<file path="src/rtl/hilo_pkg.sv">
`default_nettype none
// ============================================================================
// Module      : hilo_pkg
// Description : Shared types, constants and helpers for the HI/LO multiply unit
// Revision    : 1.0 - initial release
// ============================================================================
package hilo_pkg;

    // Default operand width; each of HI and LO is this wide.
    localparam int DEFAULT_WIDTH = 32;

    // Widest operand the magnitude helper can handle.
    localparam int MAX_WIDTH = 64;

    // Multiplier sequencing states.
    typedef enum logic [1:0] {
        IDLE   = 2'd0,
        RUN    = 2'd1,
        FINISH = 2'd2
    } state_e;

    // Conditional two's-complement magnitude. The caller sign-extends the
    // operand to MAX_WIDTH first, so the low WIDTH bits of the result are the
    // WIDTH-bit magnitude (the most negative value maps to 2^(WIDTH-1)).
    function automatic logic [MAX_WIDTH-1:0] abs_w(
        input logic [MAX_WIDTH-1:0] value,
        input logic                 take_abs
    );
        if (take_abs && value[MAX_WIDTH-1]) begin
            abs_w = ~value + 1'b1;
        end else begin
            abs_w = value;
        end
    endfunction

endpackage
`default_nettype wire

</file>
<file path="src/rtl/hilo_mult_unit_if.sv">
`default_nettype none
// ============================================================================
// Module      : hilo_mult_unit_if
// Description : Request/response bundle between control unit and HI/LO unit
// Revision    : 1.0 - initial release
// ============================================================================
interface hilo_mult_unit_if #(
    parameter int WIDTH = hilo_pkg::DEFAULT_WIDTH
);
    logic             start;
    logic             is_signed;
    logic [WIDTH-1:0] op_a;
    logic [WIDTH-1:0] op_b;
    logic             mthi;
    logic             mtlo;
    logic [WIDTH-1:0] wdata;
    logic             busy;
    logic             done;
    logic [WIDTH-1:0] hi_out;
    logic [WIDTH-1:0] lo_out;

    // Control unit side: issues requests, observes status and HI/LO.
    modport master (
        output start, is_signed, op_a, op_b, mthi, mtlo, wdata,
        input  busy, done, hi_out, lo_out
    );

    // HI/LO unit side.
    modport slave (
        input  start, is_signed, op_a, op_b, mthi, mtlo, wdata,
        output busy, done, hi_out, lo_out
    );
endinterface
`default_nettype wire

</file>
<file path="src/rtl/shift_add_core.sv">
`default_nettype none
// ============================================================================
// Module      : shift_add_core
// Description : Unsigned shift-add datapath, one multiplier bit per step
// Revision    : 1.0 - initial release
// ============================================================================
module shift_add_core
    import hilo_pkg::*;
#(
    parameter int WIDTH = DEFAULT_WIDTH
) (
    input  logic                 clk,
    input  logic                 reset,
    input  logic                 load,
    input  logic                 step,
    input  logic [WIDTH-1:0]     mcand_in,
    input  logic [WIDTH-1:0]     mplier_in,
    output logic [2*WIDTH-1:0]   acc_out,
    output logic                 last
);

    localparam int              CW         = (WIDTH > 1) ? $clog2(WIDTH) : 1;
    localparam logic [CW-1:0]   LAST_COUNT = CW'(WIDTH - 1);

    logic [2*WIDTH-1:0] mcand_q, mcand_d;
    logic [WIDTH-1:0]   mplier_q, mplier_d;
    logic [2*WIDTH-1:0] acc_q, acc_d;
    logic [CW-1:0]      cnt_q, cnt_d;

    // Load fresh operands, or perform one add-and-shift step (LSB first).
    always_comb begin
        mcand_d  = mcand_q;
        mplier_d = mplier_q;
        acc_d    = acc_q;
        cnt_d    = cnt_q;
        if (load) begin
            mcand_d  = {{WIDTH{1'b0}}, mcand_in};
            mplier_d = mplier_in;
            acc_d    = '0;
            cnt_d    = '0;
        end else if (step) begin
            if (mplier_q[0]) begin
                acc_d = acc_q + mcand_q;
            end
            mcand_d  = mcand_q << 1;
            mplier_d = mplier_q >> 1;
            cnt_d    = cnt_q + 1'b1;
        end
    end

    // Datapath registers, cleared immediately on reset.
    always_ff @(posedge clk or posedge reset) begin
        if (reset) begin
            mcand_q  <= '0;
            mplier_q <= '0;
            acc_q    <= '0;
            cnt_q    <= '0;
        end else begin
            mcand_q  <= mcand_d;
            mplier_q <= mplier_d;
            acc_q    <= acc_d;
            cnt_q    <= cnt_d;
        end
    end

    assign acc_out = acc_q;
    assign last    = (cnt_q == LAST_COUNT);

endmodule
`default_nettype wire

</file>
<file path="src/rtl/hilo_mult_unit.sv">
`default_nettype none
// ============================================================================
// Module      : hilo_mult_unit
// Description : Iterative signed/unsigned multiplier with architectural HI/LO
// Revision    : 1.0 - initial release
// ============================================================================
module hilo_mult_unit
    import hilo_pkg::*;
#(
    parameter int WIDTH = DEFAULT_WIDTH
) (
    input  logic             clk,
    input  logic             reset,
    hilo_mult_unit_if.slave  bus
);

    localparam logic [1:0] S_IDLE   = IDLE;
    localparam logic [1:0] S_RUN    = RUN;
    localparam logic [1:0] S_FINISH = FINISH;

    generate
        if (WIDTH > MAX_WIDTH || WIDTH < 1) begin : g_width_check
            $error("hilo_mult_unit: WIDTH out of supported range");
        end
    endgenerate

    logic [1:0]         state_q, state_d;
    logic               neg_q, neg_d;
    logic               done_q, done_d;
    logic [WIDTH-1:0]   hi_q, hi_d;
    logic [WIDTH-1:0]   lo_q, lo_d;

    logic [WIDTH-1:0]   a_mag;
    logic [WIDTH-1:0]   b_mag;
    logic               core_load;
    logic               core_step;
    logic               core_last;
    logic [2*WIDTH-1:0] acc;
    logic [2*WIDTH-1:0] product;

    // Operand magnitudes for the unsigned core; raw values for MULTU.
    always_comb begin
        a_mag = WIDTH'(abs_w(MAX_WIDTH'($signed(bus.op_a)), bus.is_signed));
        b_mag = WIDTH'(abs_w(MAX_WIDTH'($signed(bus.op_b)), bus.is_signed));
    end

    assign core_load = (state_q == S_IDLE) && bus.start;
    assign core_step = (state_q == S_RUN);

    shift_add_core #(
        .WIDTH     (WIDTH)
    ) u_core (
        .clk       (clk),
        .reset     (reset),
        .load      (core_load),
        .step      (core_step),
        .mcand_in  (a_mag),
        .mplier_in (b_mag),
        .acc_out   (acc),
        .last      (core_last)
    );

    // Sign fix-up of the unsigned accumulator.
    always_comb begin
        product = neg_q ? (~acc + 1'b1) : acc;
    end

    // Sequencing plus HI/LO write selection (direct moves only when idle).
    always_comb begin
        state_d = state_q;
        neg_d   = neg_q;
        done_d  = 1'b0;
        hi_d    = hi_q;
        lo_d    = lo_q;
        case (state_q)
            S_IDLE: begin
                if (bus.mthi) begin
                    hi_d = bus.wdata;
                end
                if (bus.mtlo) begin
                    lo_d = bus.wdata;
                end
                if (bus.start) begin
                    state_d = S_RUN;
                    neg_d   = bus.is_signed & (bus.op_a[WIDTH-1] ^ bus.op_b[WIDTH-1]);
                end
            end
            S_RUN: begin
                if (core_last) begin
                    state_d = S_FINISH;
                end
            end
            S_FINISH: begin
                hi_d    = product[2*WIDTH-1:WIDTH];
                lo_d    = product[WIDTH-1:0];
                done_d  = 1'b1;
                state_d = S_IDLE;
            end
            default: begin
                state_d = S_IDLE;
            end
        endcase
    end

    // Control and architectural registers.
    always_ff @(posedge clk or posedge reset) begin
        if (reset) begin
            state_q <= S_IDLE;
            neg_q   <= 1'b0;
            done_q  <= 1'b0;
            hi_q    <= '0;
            lo_q    <= '0;
        end else begin
            state_q <= state_d;
            neg_q   <= neg_d;
            done_q  <= done_d;
            hi_q    <= hi_d;
            lo_q    <= lo_d;
        end
    end

    assign bus.busy   = (state_q != S_IDLE);
    assign bus.done   = done_q;
    assign bus.hi_out = hi_q;
    assign bus.lo_out = lo_q;

endmodule
`default_nettype wire

</file>
<file path="src/flat_wrapper.sv">
// flat-port wrapper written by rule: the top's interface ports become plain ports
module hilo_mult_unit_flat import hilo_pkg::*;
#(
    parameter int WIDTH = DEFAULT_WIDTH
)
  (clk, reset, bus_start, bus_is_signed, bus_op_a, bus_op_b, bus_mthi, bus_mtlo, bus_wdata, bus_busy, bus_done, bus_hi_out, bus_lo_out);
  hilo_mult_unit_if #(.WIDTH(WIDTH)) bus_i ();
  input  logic clk;
  input  logic reset;
  input wire logic [$bits(bus_i.start)-1:0] bus_start;
  input wire logic [$bits(bus_i.is_signed)-1:0] bus_is_signed;
  input wire logic [$bits(bus_i.op_a)-1:0] bus_op_a;
  input wire logic [$bits(bus_i.op_b)-1:0] bus_op_b;
  input wire logic [$bits(bus_i.mthi)-1:0] bus_mthi;
  input wire logic [$bits(bus_i.mtlo)-1:0] bus_mtlo;
  input wire logic [$bits(bus_i.wdata)-1:0] bus_wdata;
  output wire logic [$bits(bus_i.busy)-1:0] bus_busy;
  output wire logic [$bits(bus_i.done)-1:0] bus_done;
  output wire logic [$bits(bus_i.hi_out)-1:0] bus_hi_out;
  output wire logic [$bits(bus_i.lo_out)-1:0] bus_lo_out;
  assign bus_i.start = bus_start;
  assign bus_i.is_signed = bus_is_signed;
  assign bus_i.op_a = bus_op_a;
  assign bus_i.op_b = bus_op_b;
  assign bus_i.mthi = bus_mthi;
  assign bus_i.mtlo = bus_mtlo;
  assign bus_i.wdata = bus_wdata;
  assign bus_busy = bus_i.busy;
  assign bus_done = bus_i.done;
  assign bus_hi_out = bus_i.hi_out;
  assign bus_lo_out = bus_i.lo_out;
  hilo_mult_unit #(.WIDTH(WIDTH)) u_core (.clk(clk), .reset(reset), .bus(bus_i));
endmodule
</file>
<file path="config.mk">
export PLATFORM = ihp-sg13g2
export DESIGN_NAME = hilo_mult_unit_flat
export DESIGN_NICKNAME = d
export VERILOG_FILES = /design/src/rtl/hilo_pkg.sv /design/src/rtl/hilo_mult_unit_if.sv /design/src/rtl/shift_add_core.sv /design/src/rtl/hilo_mult_unit.sv /design/src/flat_wrapper.sv
export SDC_FILE = /design/constraint.sdc
export NUM_CORES = 1
export LEC_CHECK = 0
export ABC_AREA = 1
export BUFFER_PORTS_ARGS = -buffer_cell sg13g2_buf_4
export CAP_MARGIN = 20
export CORE_ASPECT_RATIO = 0.6
export CORE_MARGIN = 17
export CORE_UTILIZATION = 55
export DETAILED_ROUTE_END_ITERATION = 8
export GPL_ROUTABILITY_DRIVEN = 0
export PLACE_DENSITY = 0.73
export REMOVE_ABC_BUFFERS = 1
export SYNTH_ARGS = -nofsm -noshare
export SYNTH_HDL_FRONTEND = slang
export SYNTH_HIERARCHICAL = 1
export SYNTH_SLANG_ARGS = --single-unit
</file>
<file path="constraint.sdc">
create_clock -name clk -period 8.7 [get_ports clk]
set_clock_uncertainty 0.1 [all_clocks]
set_input_delay 1.74 -clock clk [delete_from_list [all_inputs] [get_ports clk]]
set_output_delay 1.74 -clock clk [all_outputs]
set_load 0.005 [all_outputs]
</file>
==> qor.yml, run 1 <==
synthesis:
  ys_ff_latch: 233
  synthXorXnorAreaFrac_pct: 4.40
  seq_area_frac_synth_pct: 39.8
  syn_area_um2: 28700
  synth_compound_area_share_pct: 16.1
  synthMuxAreaShare_pct: 0
  synth-simple-area-share_pct: 31.0
  synth_cell_types: 32
  synth_ff_type: "dfrbpq_1"
  synth_cells: 2282
  ys_warn_count: 5
  syn_area_per_cell_um2: 12.6
  synth_comb_area_leader: "simple AND/OR/NAND/NOR gates"
min_path:
  hp-class: "reg -> reg"
  hp-start: "u_core/state_q[1]"
  whs_endpoint: "u_core/state_q[1]"
  worstHoldPathCells: 1
drt:
  vias: 16000
  vias_per_cell: 6.25
  antenna_left: 0
  drt_first_pass_iters: 5
  routed_wl_mm: 69.7
  drt_iter0_markers: 742
  wl_per_cell_um: 27.3
  drc_errors: 0
setup_path:
  timing.rr.end: "u_core/bus.hi_out[27]"
  crit_type: "in -> reg"
  cp-end-kind: "flop"
  cp.arrival_ps: 4900
  r2r_cells: 15
  crit_fanout: 4
  r2r_slack_ps: 5160
  r2r-start: "u_core/u_core/acc_out[1]"
  start_kind: "input port"
  crit_required_ps: 8740
sta:
  hold_viol_final: 0
  timing.fmax_mhz: 206
  worstMarginPinSlew_ps: 495
  relSlewSlack_pct: 80.3
  setup_tns_ps: 0
  rsz0062_at_grt: "false"
  setup_violations: 0
  slew_viol_final: 0
  finalCriticalPeriod_ps: 4870
  drv_fanout: 0
  period_share_pct: 55.9
cells_and_area:
  multiInputGateArea_um2: 14800
  fin_area_um2: 33400
  layout.nets: 2655
  utilization_pct: 65.4
  regArea_um2: 11400
  fillCellCount: 2688
  drive_gt1_share_pct: 12.5
  syn2layout_area_growth_pct: 16.5
  antenna_cells: 0
clock_tree:
  path_clk_slew_ps: 20
  clk_latency_ps: 260
  root_buffer: "buf_16"
  cts_hold_buf: 0
  cts_setup_buffers: 0
  numCtsBuffers: 39
  post_cts_resized: 0
  clockBufferDepth: 3
  cts.sinks: 233
  cts_tree: "done"
  cts_max_level: 3
power_and_ir_drop:
  p_per_area_nw_per_um2: 163
  ir_worst_vdd_uv: 3380
  p_leak_nw: 1300
floorplanning:
  die_area_um2: 69400
  ioPinCount: 168
  start_util_pct: 56.1
  die_w_um: 329
  taps: 0
  rows: 46
  fp.dieH_um: 211
  core_area_um2: 51200
run_status:
  status: "completed"
placement:
  io_buffers: 167
  hpwl_mm: 57.0
  post_dp_cell_area_um2: 31500
global_route:
  grt_usage_pct: 12.9
  grt_pass1_wl_mm: 106
  grt_pass1_vias: 15900
  grt_max_degree: 9
  antenna_found_initial: 0
  grt.overflow.total: 0
run:
  cap_violations: 0
## flip-flops by register name (all words and copies together) (netlist names)
| signal | cells |
|---|---|
| u_core/u_core/acc_out | 64 |
| u_core/bus.lo_out | 32 |
| u_core/bus.done | 1 |
| u_core/u_core/cnt_q | 5 |
| u_core/u_core/mplier_q | 32 |
| u_core/bus.hi_out | 32 |
| u_core/state_q | 2 |
| u_core/neg_q | 1 |
| u_core/u_core/mcand_q | 64 |
## synthesized netlist by cell type, types with 35 or more instances
library cell,number,area [µm²]
a21oi_1,181,1640
a221oi_1,35,508
buf_1,74,537
dfrbpq_1,233,11400
inv_1,323,1760
nand2_1,377,2740
nand2_2,87,947
nand3_1,133,1210
nor2_1,265,1920
nor2b_1,73,662
o21ai_1,217,1970
xnor2_1,77,1120
## placed cells by master (no fill, tap or decap), types with 87 or more instances in the layout
| cell | count |
|---|---|
| a21oi_1 | 181 |
| buf_1 | 143 |
| buf_4 | 167 |
| dfrbpq_1 | 233 |
| inv_1 | 324 |
| nand2_1 | 377 |
| nand2_2 | 87 |
| nand3_1 | 133 |
| nor2_1 | 265 |
| o21ai_1 | 217 |
## per-stage QoR
step                instances  worst slack (ps)  total power [W]  hold slack (ps)
floorplan                2202              3850          0.00361              148
global placement         2512              3750          0.00432              162
detailed placement       2512              3630          0.00438              169
CTS                      2555              3920          0.00544              176
global route             2555              3510          0.00577              199
finish                   2555              3830          0.00547              180
## how the worst max path moves through the flow
stage	start	end	slack [ps]	depth (start not counted)
4_1_cts	bus_op_a[0]	u_core/u_core/mcand_q[29]	3920	21
6_report	bus_op_a[0]	u_core/u_core/mcand_q[29]	3830	21
5_1_grt	bus_op_a[0]	u_core/u_core/mcand_q[29]	3510	21
2_1_floorplan	reset	u_core/u_core/acc_out[0]	3850	1
3_5_place_dp	bus_op_a[0]	u_core/u_core/mcand_q[29]	3630	21
3_3_place_gp	bus_op_a[2]	u_core/u_core/mcand_q[29]	3750	21
## per-layer routing
metal	share of wire (%)	global-route usage (%)	up-vias	routed length, µm
Metal5	0.25	0	-	177
Metal4	3.1	0.0490	13	2190
Metal3	52	25.0	479	36500
Metal2	44	26.3	7378	30800
Metal1	-	-	8092	-
## final cells by class
cell class | count | area share, %
Multi-Input combinational cell | 1634 | 44.2
Sequential cell | 233 | 34.1
Timing Repair Buffer | 310 | 10.4
Clock buffer | 42 | 5.70
Inverter | 335 | 5.56
Clock inverter | 1 | 0.0163
## logic make-up after synthesis
family | Yosys count
flops | 233
simple gates | 1069
xor+xnor | 87
buf+inv | 415
compound gates | 478
## critical path, cell delays in order
cell and delay, ps:
buf_4 60, inv_1 80, nand4_1 160, nor2_1 120, nand2b_1 100, nor2_1 130
nand3b_1 130, or2_1 130, nor2_1 90, nand2_1 90, nor2_1 140, nand4_1 220
nor3_1 290, nand4_1 400, nor3_1 370, nand3_1 220, nand2_1 100, nand2b_1 80
xnor2_1 100, a22oi_1 100, o21ai_1 60
## power by group
group	internal [W]	total [W]	switching (W)
Clock	0.000703	0.00105	0.000348
Sequential	0.00211	0.00242	0.000305
Combinational	0.000761	0.00199	0.00123
No activity file was read; power rests on OpenSTA's default activity.
==> run 2, diff against run 1 <==
PLACE_DENSITY = 0.76   (was 0.73)
clock period = 4.2 ns   (was 8.7 ns; I/O delays follow)
==> run 2 against run 1 <==
Against the previous run: worst hold slack improved by 2.2 ps; core utilization up 0.074 points; sequential cell count unchanged; critical endpoint unchanged.
==> qor.yml, run 2 (synthesized netlist as in run 1, its figures left out) <==
cells_and_area:
  antenna_cells: 0  # unchanged
  drive_gt1_share_pct: 12.5  # +0.015 points
  syn2layout_area_growth_pct: 16.6
  layout_common_cells: "nand2_1 (377), inv_1 (324), nor2_1 (265)"
  layout.nets: 2660  # +0.19%
  final_common_cell: "nand2_1"
setup_path:
  r2r-start: "u_core/u_core/acc_out[1]"
  cp.arrival_ps: 3730  # -1170 ps
  crit_required_ps: 4230  # -4510 ps
  cp-end-kind: "flop"
  crit_type: "in -> reg"
  startpoint: "bus_op_a[0]"
  start_kind: "input port"
  crit_fanout: 4  # unchanged
clock_tree:
  cts.sinks: 233  # unchanged
  path_clk_slew_ps: 20  # about the same
  clockBufferDepth: 3  # unchanged
  cts_hold_buf: 0  # unchanged
  root_buffer: "buf_16"
  numCtsBuffers: 39  # unchanged
  clk_latency_ps: 260  # about the same
  cts_tree: "done"
  cts_max_level: 3  # unchanged
  cts_setup_buffers: 0  # unchanged
  post_cts_resized: 0  # unchanged
placement:
  io_buffers: 167  # unchanged
  dp_slack_ps: 271  # -3360 ps
  hpwl_mm: 58.5  # +2.6%
floorplanning:
  core_area_um2: 51200  # unchanged
  die_area_um2: 69400  # unchanged
  die_w_um: 329  # unchanged
  rows: 46  # unchanged
  ioPinCount: 168  # unchanged
  start_util_pct: 56.1  # unchanged
  taps: 0  # unchanged
  fp.dieH_um: 211  # unchanged
drt:
  drt_first_pass_iters: 4  # -1
  drt_iter0_markers: 857  # +15%
  antenna_left: 0  # unchanged
  vias: 16000  # +0.16%
  drc_errors: 0  # unchanged
  wl_per_cell_um: 27.9  # +2.2%
  vias_per_cell: 6.24  # about the same
  routed_wl_mm: 71.3  # +2.4%
run_status:
  status: "completed"
power_and_ir_drop:
  p_leak_nw: 1310  # +0.56%
  p_per_area_nw_per_um2: 340  # +110%
  ir_worst_vdd_uv: 6330  # +87%
sta:
  hold_viol_final: 0  # unchanged
  slew_viol_final: 0  # unchanged
  rsz0062_at_grt: "false"
  worstMarginPinSlew_ps: 415  # -79.8 ps
  period_share_pct: 88.2
  worst_slack_ps: 497  # -3340 ps
  finalCriticalPeriod_ps: 3700
  setup_tns_ps: 0  # unchanged
  timing.fmax_mhz: 270
  relSlewSlack_pct: 83.4  # +3.2 points
  whs_ps: 182  # +2.17 ps
  drv_fanout: 0  # unchanged
  setup_violations: 0  # unchanged
global_route:
  grt_max_degree: 9  # unchanged
  antenna_found_initial: 0  # unchanged
  grt.overflow.total: 0  # unchanged
  grt_pass1_vias: 15800  # -0.71%
  grt_pass1_wl_mm: 108  # +1.6%
  grt_usage_pct: 13.1  # +0.23 points
min_path:
  hp-class: "reg -> reg"
  hp-start: "u_core/state_q[1]"
run:
  cap_violations: 0  # unchanged
[run 2: cell types whose count changed in the layout (fill, tap and decap cells not counted), sizes merged]
cell / previous run / this run
buf: 352 / 357
[run 2: layout make-up]
cell class / count / area (µm²)
fillers: 2643 / 17700
multi-input cells: 1634 / 14800
flip-flops and latches: 233 / 11400
repair buffers: 315 / 3500
clock buffers: 42 / 1910
inverters: 335 / 1860
clock inverters: 1 / 5.44
[run 2: stage by stage]
stage	area, µm²	utilization, %	instances	total power [W]
3_3_place_gp	31600	61.7	2517	0.00894
3_5_place_dp	31600	61.7	2517	0.00909
6_report	33500	65.4	2560	0.0114
2_1_floorplan	28100	-	2202	0.00748
5_1_grt	33500	65.4	2560	0.0120
4_1_cts	33500	65.4	2560	0.0113
[run 2: power by group]
| group | switching, W | internal (W) |
|---|---|---|
| clock | 0.000732 | 0.00146 |
| sequential | 0.000684 | 0.00438 |
| combinational | 0.00255 | 0.00158 |
[run 2: final timing paths]
path	to	slack (ps)	cells past startpoint
setup / recovery	u_core/u_core/mcand_q[29]	500	21
hold / removal	u_core/state_q[1]	180	1
setup reg to reg	u_core/bus.hi_out[31]	700	17
hold reg to reg	u_core/state_q[1]	180	1
max in group asynchronous	u_core/u_core/acc_out[35]	2180	6
min in group asynchronous	u_core/bus.hi_out[29]	820	2
[run 2: critical path, stage by stage]
cell,delay (ps)
buf_4,60
inv_1,70
nand4_1,170
nor2_1,120
nand2b_1,90
nor2_1,120
nand3b_1,130
or2_1,140
nor2_1,80
nand2_1,80
nor2_1,120
nand4_1,230
nor3_1,220
nand4_1,390
nor3_1,220
nand3_1,200
nand2_1,110
nand2b_1,80
xnor2_1,100
a22oi_1,90
o21ai_1,60
[run 2: per-layer routing]
metal	vias to the layer above	routed length [µm]	GRT usage (%)
Metal5	-	292	0.0988
Metal2	7305	31100	26.6
Metal4	23	2880	0.245
Metal1	8098	-	-
Metal3	561	37100	25.4
==> run 3, diff against run 2 <==
CORE_UTILIZATION = 30   (was 55)
PLACE_DENSITY = 0.45   (was 0.76)
==> run 3 against run 2 <==
Against the previous run: clock-buffer cell count unchanged; power decreased by 0.39%; die area up 71%; fmax rose by 0.95%; final cell count hardly changed; non-clock buffer count grew 2; sequential power decreased by 2%; cell area about the same; register-to-register slack is essentially flat; worst hold slack worse by 8.9 ps; combinational power hardly changed; critical path type unchanged; critical endpoint unchanged; largest cell class unchanged; highest routed layer unchanged.
==> qor.yml, run 3 (synthesized netlist as in run 1, its figures left out) <==
run_status:
  status: "completed"
global_route:
  grt_usage_pct: 8.54  # -4.5 points
  antenna_found_initial: 0  # unchanged
  grt_max_degree: 9  # unchanged
  grt_pass1_vias: 16300  # +2.9%
  grt_pass1_wl_mm: 117  # +9.1%
  grt.overflow.total: 0  # unchanged
sta:
  period_share_pct: 87.3  # -0.83 points
  setup_tns_ps: 0  # unchanged
  rsz0062_at_grt: "false"
  slew_viol_final: 0  # unchanged
  drv_fanout: 0  # unchanged
  whs_ps: 173  # -8.94 ps
  worst_slack_ps: 532  # +35.0 ps
  timing.fmax_mhz: 273  # +0.95%
  setup_violations: 0  # unchanged
  finalCriticalPeriod_ps: 3670  # -35.0 ps
  relSlewSlack_pct: 82.2  # -1.3 points
  worstMarginPinSlew_ps: 447  # +31.8 ps
  hold_viol_final: 0  # unchanged
drt:
  routed_wl_mm: 78.5  # +10%
  antenna_left: 0  # unchanged
  vias_per_cell: 5.99  # -4.0%
  wl_per_cell_um: 30.6  # +10%
  drt_first_pass_iters: 4  # unchanged
  drt_iter0_markers: 742  # -13%
  drc_errors: 0  # unchanged
  vias: 15400  # -4.0%
clock_tree:
  post_cts_resized: 0  # unchanged
  clockBufferDepth: 3  # unchanged
  numCtsBuffers: 39  # unchanged
  cts_tree: "done"
  cts_setup_buffers: 0  # unchanged
  cts_max_level: 3  # unchanged
  root_buffer: "buf_16"
  clk_latency_ps: 270  # about the same
  cts_hold_buf: 0  # unchanged
  path_clk_slew_ps: 20  # about the same
  cts.sinks: 233  # unchanged
power_and_ir_drop:
  intPower_w: 0.00741  # about the same
  p_per_area_nw_per_um2: 339  # -0.44%
  pwr-share-seq_pct: 43.9  # -0.6 points
  p_clk_share_pct: 19.4  # +0.2 points
  p_leak_nw: 3900  # +200%
  p_sw_share_pct: 34.6  # -0.21 points
  ir_worst_vdd_uv: 15800  # +150%
  power.switching_w: 0.00393  # -0.99%
  pwr-share-comb_pct: 36.7  # +0.4 points
cells_and_area:
  layoutNonFillerInstCount: 2562  # +0.078%
  layout.nets: 2662  # +0.075%
  multiInputGateArea_um2: 14800  # unchanged
  final_common_cell: "nand2_1"
  antenna_cells: 0  # unchanged
  syn2layout_area_growth_pct: 16.7  # about the same
  layout_common_cells: "nand2_1 (377), inv_1 (324), nor2_1 (265)"
  regArea_um2: 11400  # unchanged
  fillCellCount: 6239  # +140%
  drive_gt1_share_pct: 12.6  # +0.068 points
  utilization_pct: 35.8  # -30 points
floorplanning:
  rows: 62  # +35%
  start_util_pct: 30.7  # -25 points
  taps: 0  # unchanged
  die_area_um2: 119000  # +71%
  fp.dieH_um: 274  # +30%
  core_area_um2: 93500  # +83%
  die_w_um: 433  # +32%
  ioPinCount: 168  # unchanged
setup_path:
  crit_required_ps: 4240  # about the same
  start_kind: "input port"
  crit_fanout: 4  # unchanged
  crit_type: "in -> reg"
  cp.arrival_ps: 3700  # -30 ps
  cp-end-kind: "flop"
placement:
  dp_cells: 2519  # +0.079%
  io_buffers: 167  # unchanged
  hpwl_mm: 66.1  # +13%
  dp_slack_ps: 237  # -34.9 ps
min_path:
  hp-class: "reg -> reg"
run:
  cap_violations: 0  # unchanged
## run 3: cell count changes in the layout (fill, tap and decap cells not counted)
| cell | delta |
|---|---|
| buf_2 | +2 |
## run 3: layer usage
layer / track usage, % / routed length (µm) / vias to the layer above
Metal1: - / - / 8103
Metal2: 17.6 / 36400 / 7113
Metal3: 16.5 / 41300 / 134
Metal4: 0 / 849 / 4
Metal5: 0 / 3 / -
## run 3: layout make-up
class                   count  area share [%]
multi-input cells        1634            44.2
flip-flops and latches    233            34.1
repair buffers            317            10.5
inverters                 335            5.55
clock buffers              42            5.69
clock inverters             1          0.0163
## run 3: path summary, 6_finish.rpt
path	from	end	slack, ps	cells past startpoint
worst max-delay path	bus_op_a[0]	u_core/u_core/mcand_q[29]	530	21
worst min-delay path	u_core/state_q[1]	u_core/state_q[1]	170	1
worst max register to register	u_core/u_core/acc_out[0]	u_core/bus.hi_out[19]	700	16
worst min register to register	u_core/state_q[1]	u_core/state_q[1]	170	1
max in group asynchronous	reset	u_core/u_core/mcand_q[29]	2080	6
min in group asynchronous	reset	u_core/bus.lo_out[29]	900	2
## run 3: power by group through the flow
stage | clock network, W | logic, W | registers, W
after floorplan | 0 | 0.00267 | 0.00481
after global placement | 0 | 0.00412 | 0.00502
after detailed placement | 0 | 0.00416 | 0.00502
after CTS | 0.00222 | 0.00418 | 0.00500
after global routing | 0.00230 | 0.00472 | 0.00509
final | 0.00220 | 0.00416 | 0.00498
## run 3: per-stage QoR
step	instance area (µm²)	total power, W
global placement	31600	0.00914
global route	33500	0.0121
floorplan	28100	0.00748
finish	33500	0.0113
detailed placement	31600	0.00917
CTS	33500	0.0114
## run 3: worst max-delay path: stages
cell,delay (ps)
buf_4,60
inv_1,70
nand4_1,180
nor2_1,130
nand2b_1,100
nor2_1,130
nand3b_1,130
or2_1,140
nor2_1,90
nand2_1,80
nor2_1,130
nand4_1,210
nor3_1,290
nand4_1,250
nor3_1,280
nand3_1,200
nand2_1,100
nand2b_1,80
xnor2_1,100
a22oi_1,90
o21ai_1,50
